<file path="src/rtl/comparator_2bit_dataflow.sv">
// Registered unsigned magnitude comparator with one-hot greater/less/equal flags
// and per-outcome saturating event counters.
module comparator_2bit_dataflow #(
  parameter int WIDTH = 2,
  parameter int CNT_W = 8
) (
  input  logic             clk,
  input  logic             rst_n,
  input  logic             in_valid,
  input  logic [WIDTH-1:0] a,
  input  logic [WIDTH-1:0] b,
  input  logic             cnt_clr,
  output logic             out_valid,
  output logic             greater,
  output logic             less,
  output logic             equal,
  output logic [CNT_W-1:0] greater_cnt,
  output logic [CNT_W-1:0] less_cnt,
  output logic [CNT_W-1:0] equal_cnt
);

  logic gt_c;
  logic lt_c;
  logic eq_c;

  assign gt_c = (a > b);
  assign lt_c = (a < b);
  assign eq_c = (a == b);

  // Index 2 = greater, 1 = less, 0 = equal; only accepted samples are counted.
  logic [2:0]       hit;
  logic [CNT_W-1:0] cnt_reg [3];

  assign hit = {gt_c, lt_c, eq_c} & {3{in_valid}};

  always_ff @(posedge clk or negedge rst_n) begin
    if (!rst_n) begin
      out_valid <= 1'b0;
      greater   <= 1'b0;
      less      <= 1'b0;
      equal     <= 1'b0;
    end else begin
      out_valid <= in_valid;
      if (in_valid) begin
        greater <= gt_c;
        less    <= lt_c;
        equal   <= eq_c;
      end
    end
  end

  generate
    for (genvar gi = 0; gi < 3; gi++) begin : g_cnt
      always_ff @(posedge clk or negedge rst_n) begin
        if (!rst_n) begin
          cnt_reg[gi] <= '0;
        end else if (cnt_clr) begin
          cnt_reg[gi] <= '0;
        end else if (hit[gi] && (cnt_reg[gi] != {CNT_W{1'b1}})) begin
          cnt_reg[gi] <= cnt_reg[gi] + CNT_W'(1);
        end
      end
    end
  endgenerate

  assign greater_cnt = cnt_reg[2];
  assign less_cnt    = cnt_reg[1];
  assign equal_cnt   = cnt_reg[0];

endmodule

</file>
<file path="config.mk">
export PLATFORM = asap7
export DESIGN_NAME = comparator_2bit_dataflow
export DESIGN_NICKNAME = d
export VERILOG_FILES = /design/src/rtl/comparator_2bit_dataflow.sv
export SDC_FILE = /design/constraint.sdc
export NUM_CORES = 1
export LEC_CHECK = 0
export BUFFER_PORTS_ARGS = -buffer_cell BUFx4_ASAP7_75t_R
export CAP_MARGIN = 20
export CORE_MARGIN = 1
export CORE_UTILIZATION = 50
export CORNER = TC
export DETAILED_ROUTE_END_ITERATION = 16
export PLACE_DENSITY = 0.81
export SLEW_MARGIN = 15
export SYNTH_ARGS = -nofsm -noshare
export SYNTH_HDL_FRONTEND = slang
export SYNTH_SLANG_ARGS = --single-unit
</file>
<file path="constraint.sdc">
# times in ps, capacitances in fF
create_clock -name clk -period 470 [get_ports clk]
set_clock_uncertainty 15 [all_clocks]
set_input_delay 94 -clock clk [delete_from_list [all_inputs] [get_ports clk]]
set_output_delay 94 -clock clk [all_outputs]
set_load 5 [all_outputs]
</file>
==> results.json, run 1 <==
{
  "h-tree-depth": 1,
  "setup_viol": 0,
  "drtPass1Iterations": 2,
  "final_common_cell": "BUFx4",
  "diodes": 0,
  "endpoint_kind": "primary output",
  "status": "finished clean",
  "synth.avg_cell_area_sq_um": 0.1393,
  "clock_path_buffers": 2,
  "drive_above_1_share_pct": 28.95,
  "relSlewSlack_pct": 64.48,
  "cp.arrival_ps": 201,
  "required_ps": 361,
  "viasPerCell": 6.151,
  "r2r_slack_ps": 183,
  "cts_resized": 0,
  "rsz0062_at_grt": "no",
  "hpwl_microns": 313.4,
  "worst_hold_slack_ps": 28.78,
  "cts_setup_buffers": 0,
  "wl_microns": 414,
  "ys_types": 29,
  "synthCells": 168,
  "synth_xor_xnor_area_share_pct": 2.804,
  "worstPathMaxFanout": 5,
  "final_cell_mix": "BUFx4, INVx1, DFFASRHQNx1, TIEHIx1, OR3x1",
  "start_kind": "flip-flop",
  "synth_compound_area_share_pct": 18.26,
  "max_cap_violations": 0,
  "initial_core_util_pct": 50.95,
  "area_delta_synth_final_pct": 25.67,
  "worst_slew_pin_slew_ps": 113.7,
  "fin_crit_ps": 309.9,
  "final_cells": 278,
  "ys_warn_count": 1,
  "synth_comb_area_leader": "simple AND/OR/NAND/NOR gates",
  "clk_latency_ps": 52,
  "place_inst": 274,
  "drt_iter0_drc": 37,
  "power_w": 0.0001023,
  "gr-total-overflow": 0,
  "die_x_microns": 8.841,
  "dieHeight_microns": 8.841,
  "cts_root_buffer": "BUFx2",
  "synth_top_area_share_pct": 45.36,
  "crit_type": "reg2out",
  "ios": 36,
  "hold_viol": 0,
  "portBuffers": 35,
  "synthAdderAreaFrac_pct": 0,
  "drv_slew": 0,
  "ys_seq_area_share_pct": 45.36,
  "row_count": 25,
  "reg2reg_depth": 5,
  "yosys.area.top_type": "DFFASRHQNx1",
  "synth_area_leaders": "DFFASRHQNx1, INVx1, OAI21x1, OR3x1, OR4x1",
  "clkTransAtPathRegs_ps": 46,
  "ctsHoldBuffers": 0,
  "ant_nets": 0,
  "reg2reg_from": "equal_cnt[0]",
  "irDropWorstVdd_uv": 1032,
  "hold_class": "in2async",
  "netlist_area_sq_um": 23.40,
  "track_usage_pct": 6.734,
  "finalCritPeriodShare_pct": 65.93,
  "drc": 0,
  "grt_max_degree": 29,
  "globalplace.congestion": 0.4876,
  "wire_per_inst_microns": 1.489,
  "yosys.area_share.simple_pct": 24.36,
  "cts_num_sinks": 28,
  "r2r_end": "equal_cnt[4]",
  "tns_ps": 0,
  "core_sq_um": 45.93,
  "numCtsBuffers": 3,
  "synth_seq_cells": 28,
  "grt_pass1_vias": 1565,
  "cts_tree": "built",
  "die-area_sq_um": 78.16,
  "nets": 237,
  "p_per_area_nw_per_um2": 3477,
  "via_count": 1710,
  "leakage_nw": 22.38,
  "max_clock_freq_ghz": 3.227,
  "grt_pass1_wl_microns": 679
}
[sequential cells by signal (all words and copies together) (netlist names)]
register and count:
equal_cnt 8, greater_cnt 8, less_cnt 8, equal 1, greater 1, less 1, out_valid 1
[cells by family (layout without fill, tap and decap cells)]
logic type / count (synthesis) / in the layout
AO/OA/AOI/OAI: 37 / 37
flip-flops: 28 / 28
buffers and inverters: 40 / 73
other: 1 / 28
XOR/XNOR: 4 / 4
AND/OR/NAND/NOR: 58 / 58
[cell type report]
type | count | area [sq um]
clock buffer | 4 | 0.3937
fill | 254 | 16.52
inverter | 34 | 1.516
multi-input combinational | 99 | 10.63
sequential | 28 | 10.61
tap | 50 | 1.458
tie | 28 | 1.225
timing repair buffer | 35 | 3.572
[cell usage after synthesis (all sizes together)]
master and number:
BUF 6, XOR2 2, OR2 3, OA211 6, AND4 2, XNOR2 2
AND3 8, OA21 9, NOR2 7, DFFASRHQN 28, TIEHI 1, OR3 12
NOR3 3, AND2 2, AOI21 4, INV 34, OAI21 9, NAND3 1
OR4 12, NAND2 5, OR5 3, AOI211 4, AO21 5
[per-stage QoR]
step	area, sq um	utilization [%]	worst slack, ps
final	29.41	64.03	160.1
after global routing	29.41	64.03	152.3
after CTS	29.41	64.03	159.9
after detailed placement	29.01	63.17	139.3
after global placement	29.01	63.17	141.0
after floorplan	24.58	-	181.5
[layer usage]
| layer | routed length, microns | track usage (%) | vias up |
|---|---|---|---|
| M7 | 0 | 0 | - |
| M4 | 30 | 2.077 | 20 |
| M6 | 0 | 0 | 0 |
| M3 | 210 | 13.84 | 84 |
| M1 | - | - | 661 |
| M2 | 161 | 14.56 | 945 |
| M5 | 12 | 2.176 | 0 |
[worst max-delay path, cell delays in order, from the launching register on]
cell and delay (ps):
DFFASRHQNx1 84, INVx1 28, BUFx4 36
[worst max path at each step]
stage	start	to	slack, ps	cells past startpoint
2_1_floorplan	b[0]	equal_cnt[6]	181	6
3_3_place_gp	a[0]	equal_cnt[6]	141	6
3_5_place_dp	b[0]	equal_cnt[6]	139	6
4_1_cts	equal_cnt[4]	equal_cnt[4]	160	2
5_1_grt	equal_cnt[4]	equal_cnt[4]	152	2
6_report	equal_cnt[4]	equal_cnt[4]	160	2
[report_power, final]
group / internal (W) / switching, W
clock: 0.0000138 / 0.0000211
combinational: 0.00000841 / 0.0000141
sequential: 0.0000429 / 0.00000193
No activity file was read; power rests on OpenSTA's default activity.
==> inputs of run 2 (changes only) <==
==> constraint.sdc (replaced) <==
# times in ps, capacitances in fF
create_clock -name clk -period 320 [get_ports clk]
set_clock_uncertainty 15 [all_clocks]
set_input_delay 64 -clock clk [delete_from_list [all_inputs] [get_ports clk]]
set_output_delay 64 -clock clk [all_outputs]
set_load 5 [all_outputs]
==> results.json, run 2 (synthesis gave the netlist of run 1 again) <==
{
  "reg2reg_from": "equal_cnt[2]",
  "core_sq_um": 45.93,
  "cts_setup_buffers": 0,
  "drtPass1Iterations": 2,
  "initial_core_util_pct": 50.95,
  "hold_depth": 2,
  "cpMaxStageDelayCell": "DFFASRHQNx1",
  "required_ps": 346,
  "clock_path_buffers": 2,
  "die-area_sq_um": 78.16,
  "rsz0062_at_grt": "no",
  "worstPathMaxFanout": 5,
  "area_delta_synth_final_pct": 27.79,
  "grt_pass1_vias": 1561,
  "path_cells": "OR4x2 > NOR2x1 > NOR3x1 > XNOR2x2 > AND2x2",
  "hold_viol": 0,
  "cp.arrival_ps": 305,
  "hold_end": "equal_cnt[7]",
  "gr-total-overflow": 0,
  "grt_pass1_wl_microns": 676,
  "drc": 0,
  "h-tree-depth": 1,
  "row_count": 25,
  "status": "finished clean",
  "r2r_slack_ps": 41,
  "max_cap_violations": 0,
  "worst_hold_slack_ps": 14.39,
  "wl_microns": 402,
  "drv_slew": 0,
  "clkTransAtPathRegs_ps": 47,
  "hold_class": "in2reg",
  "cts_root_buffer": "BUFx2",
  "ios": 36,
  "setup_viol": 0,
  "final_common_cell": "BUFx4",
  "irDropWorstVdd_uv": 1782,
  "p_per_area_nw_per_um2": 5035,
  "r2r_end": "equal_cnt[4]",
  "hpwl_microns": 311.4,
  "leakage_nw": 23.25,
  "final_cell_mix": "BUFx4, INVx1, DFFASRHQNx1, TIEHIx1, OR3x1",
  "track_usage_pct": 6.622,
  "viasPerCell": 5.989,
  "wire_per_inst_microns": 1.415,
  "portBuffers": 35,
  "clk_latency_ps": 51,
  "max_clock_freq_ghz": 3.586,
  "dieHeight_microns": 8.841,
  "via_count": 1701,
  "worstHoldStart": "cnt_clr",
  "drive_above_1_share_pct": 30.77,
  "diodes": 0,
  "critical-path-max-stage-delay_ps": 83,
  "cts_num_sinks": 28,
  "globalplace.congestion": 0.4875,
  "endpoint_kind": "flip-flop",
  "finalCritPeriodShare_pct": 87.15,
  "reg2reg_depth": 5,
  "crit_type": "reg2reg",
  "fin_crit_ps": 278.9,
  "drt_iter0_drc": 19,
  "grt_max_degree": 29,
  "cts_resized": 0,
  "relSlewSlack_pct": 64.66,
  "ctsHoldBuffers": 1,
  "cts_tree": "built",
  "die_x_microns": 8.841,
  "tns_ps": 0,
  "nets": 243,
  "numCtsBuffers": 3,
  "worst_slew_pin_slew_ps": 113.1,
  "start_kind": "flip-flop",
  "ant_nets": 0
}
run 2: cell types whose count changed in the layout (fill, tap and decap cells not counted):
cell | before | now
BUFx2 | 3 | 5
BUFx3 | 0 | 4
run 2: worst max path at each step:
stage	start	slack (ps)	end
final	equal_cnt[2]	41	equal_cnt[4]
after global routing	equal_cnt[2]	36	equal_cnt[4]
after CTS	equal_cnt[2]	41	equal_cnt[4]
after detailed placement	b[0]	19	equal_cnt[6]
after global placement	a[0]	21	equal_cnt[6]
after floorplan	equal_cnt[0]	57	equal_cnt[4]
run 2: metrics by stage:
stage / util, % / area (sq um) / total power (W) / setup WS (ps) / cells
finish: 65.11 / 29.90 / 0.0001506 / 41.13 / 284
global route: 65.11 / 29.90 / 0.0001563 / 36.01 / 284
CTS: 64.95 / 29.83 / 0.0001514 / 41.39 / 283
detailed placement: 63.94 / 29.36 / 0.0001021 / 19.49 / 278
global placement: 63.94 / 29.36 / 0.0001019 / 21.43 / 278
floorplan: - / 24.58 / 0.00009125 / 57.06 / 195
run 2: layout make-up:
class,instances,area [sq um]
Clock buffer,4,0.3937
Fill cell,271,16.02
Multi-Input combinational cell,99,10.63
Tie cell,28,1.225
Tap cell,50,1.458
Sequential cell,28,10.61
Inverter,34,1.516
Timing Repair Buffer,41,4.068
run 2: layer usage:
metal	vias up	routed length, microns	part of all wire, %	track usage [%]
M1	672	-	-	-
M2	929	158	39	15.11
M3	82	197	49	13.39
M4	18	34	8.5	1.917
M5	0	11	2.7	1.674
M6	0	0	0	0
M7	-	0	0	0
run 2: critical path: cells and delay by family (launching register included):
| family | cells | cell delay [ps] |
|---|---|---|
| XOR/XNOR | 1 | 37 |
| AND/OR/NAND/NOR | 4 | 133 |
| flip-flops | 1 | 83 |
run 2: report_power, final:
part	leakage [nW]	switching (W)	internal, W	total, W
combinational	18.7	0.0000215	0.0000133	0.0000349
sequential	4.08	0.00000204	0.0000631	0.0000651
clock	0.443	0.0000303	0.0000203	0.0000505
total	23.3	0.0000539	0.0000967	0.000151
==> inputs of run 3 (changes only) <==
--- a/config.mk
+++ b/config.mk
@@ -12,7 +12,6 @@
 export CORNER = TC
 export DETAILED_ROUTE_END_ITERATION = 16
 export PLACE_DENSITY = 0.81
-export SLEW_MARGIN = 15
 export SYNTH_ARGS = -nofsm -noshare
 export SYNTH_HDL_FRONTEND = slang
 export SYNTH_SLANG_ARGS = --single-unit
==> constraint.sdc (replaced) <==
# times in ps, capacitances in fF
create_clock -name clk -period 257 [get_ports clk]
set_clock_uncertainty 15 [all_clocks]
set_input_delay 51.4 -clock clk [delete_from_list [all_inputs] [get_ports clk]]
set_output_delay 51.4 -clock clk [all_outputs]
set_load 0.5 [all_outputs]
==> results.json, run 3 (synthesis gave the netlist of run 1 again) <==
{
  "clkTransAtPathRegs_ps": 50,
  "start_kind": "flip-flop",
  "ant_nets": 0,
  "fin_crit_ps": 253.6,
  "drv_slew": 0,
  "core_sq_um": 45.93,
  "globalplace.congestion": 0.5044,
  "worstPathMaxFanout": 4,
  "worst_hold_slack_ps": -0.8103,
  "max_cap_violations": 0,
  "grt_pass1_vias": 1744,
  "hold_class": "in2async",
  "endpoint_kind": "flip-flop",
  "drt_iter0_drc": 30,
  "h-tree-depth": 1,
  "dieHeight_microns": 8.841,
  "drive_above_1_share_pct": 42.38,
  "irDropWorstVdd_uv": 1842,
  "dpl_cell_area_sq_um": 31.76,
  "switching_share_pct": 36.27,
  "clockPowerShare_pct": 29.9,
  "row_count": 25,
  "leakage_nw": 29.73,
  "wl_microns": 471,
  "diodes": 0,
  "drc": 0,
  "final_common_cell": "BUFx3",
  "via_count": 1922,
  "fillers": 268,
  "wire_per_inst_microns": 1.476,
  "cts_tree": "built",
  "grt_max_degree": 29,
  "clock_path_buffers": 2,
  "grt_pass1_wl_microns": 763,
  "cpMaxStageDelayCell": "DFFASRHQNx1",
  "max_clock_freq_ghz": 3.943,
  "drtPass1Iterations": 3,
  "status": "complete, but fails checks",
  "viasPerCell": 6.025,
  "cp.arrival_ps": 276,
  "initial_core_util_pct": 50.95,
  "ios": 36,
  "relSlewSlack_pct": 64.93,
  "switching_power_w": 0.00006492,
  "reg2reg_from": "equal_cnt[3]",
  "reg2reg_depth": 5,
  "gr-total-overflow": 0,
  "cts_num_sinks": 28,
  "violations": "hold timing",
  "cts_root_buffer": "BUFx2",
  "numCtsBuffers": 3,
  "setup_viol": 0,
  "required_ps": 280,
  "p_per_area_nw_per_um2": 5390,
  "finalCritPeriodShare_pct": 98.69,
  "fin_area_sq_um": 33.21,
  "critical-path-max-stage-delay_ps": 71,
  "portBuffers": 35,
  "hpwl_microns": 361.2,
  "seqPwrFrac_pct": 44.8,
  "worst_slew_pin_slew_ps": 112.2,
  "power.internal_w": 0.0001141,
  "path_cells": "OR4x2 > BUFx3 > NOR3x2 > AND3x1 > OA21x2",
  "die_x_microns": 8.841,
  "nets": 278,
  "clk_latency_ps": 54,
  "utilization_pct": 72.32,
  "r2r_end": "equal_cnt[5]",
  "track_usage_pct": 7.589,
  "p_comb_share_pct": 25.3,
  "die-area_sq_um": 78.16,
  "area_delta_synth_final_pct": 41.93,
  "crit_type": "reg2reg",
  "hold_viol": 4,
  "final_cell_mix": "BUFx3, BUFx4, INVx1, DFFASRHQNx1, TIEHIx1",
  "r2r_slack_ps": 3
}
==> run 3: changes by cell type in the layout (fill, tap and decap cells not counted), sizes merged <==
cell / before / now
INV: 34 / 35
BUF: 45 / 79
==> run 3: how the worst max path moves through the flow <==
stage	slack [ps]	from	to
floorplan	0.4	equal_cnt[0]	equal_cnt[4]
global placement	-18	b[0]	equal_cnt[6]
detailed placement	-22	b[1]	equal_cnt[6]
CTS	0.3	equal_cnt[1]	equal_cnt[1]
global route	-0.6	greater_cnt[6]	greater_cnt[6]
finish	3	equal_cnt[3]	equal_cnt[5]
==> run 3: repair_timing <==
action                                  CTS  global route
gates resized for setup                   1             6
pin swaps                                 0             2
endpoints found under the hold margin    28             0
setup buffers                             0            11
endpoints found under the setup margin    1            11
hold buffers                              1             0
==> run 3: metrics by stage <==
step	cells	TNS [ps]	power, W	setup WS [ps]
floorplan	195	0	0.0001075	0.3886
global placement	304	-127.7	0.0001260	-17.87
detailed placement	304	-168.1	0.0001265	-22.10
CTS	309	0	0.0001776	0.3149
global route	319	-0.9467	0.0001861	-0.5661
finish	319	0	0.0001790	3.363
==> run 3: worst max-delay path: cells and delay by family, from the launching register on <==
kind                   cells  cell delay, ps
AOI/OAI and AO/OA          1              21
buffers and inverters      1              26
DFF                        1              71
and+or+nand+nor            3             103
==> run 3: cell type report <==
class                           instances  area [sq um]  share of cell area (%)
Inverter                               34         1.604                   4.829
Sequential cell                        28         10.61                   31.96
Multi-Input combinational cell         99         10.88                   32.75
Clock buffer                            3        0.2187                  0.6585
Timing Repair Buffer                   76         7.144                   21.51
Clock inverter                          1       0.07290                  0.2195
Tap cell                               50         1.458                   4.390
Tie cell                               28         1.225                   3.687
==> run 3: layer usage <==
layer / wire (microns) / track usage (%) / vias to the layer above / share of wire [%]
M7: 0 / 0 / - / 0
M6: 0 / 0 / 0 / 0
M5: 15 / 2.232 / 2 / 3.2
M4: 46 / 2.343 / 20 / 9.8
M3: 244 / 15.67 / 116 / 52
M2: 164 / 16.56 / 1043 / 35
M1: - / - / 741 / -
==> run 3: power by group through the flow <==
stage          registers [W]  clock network [W]  logic [W]
2_1_floorplan      0.0000845                  0  0.0000230
3_3_place_gp       0.0000832                  0  0.0000428
3_5_place_dp       0.0000833                  0  0.0000433
4_1_cts            0.0000802          0.0000538  0.0000436
5_1_grt            0.0000804          0.0000580  0.0000477
6_report           0.0000802          0.0000535  0.0000453
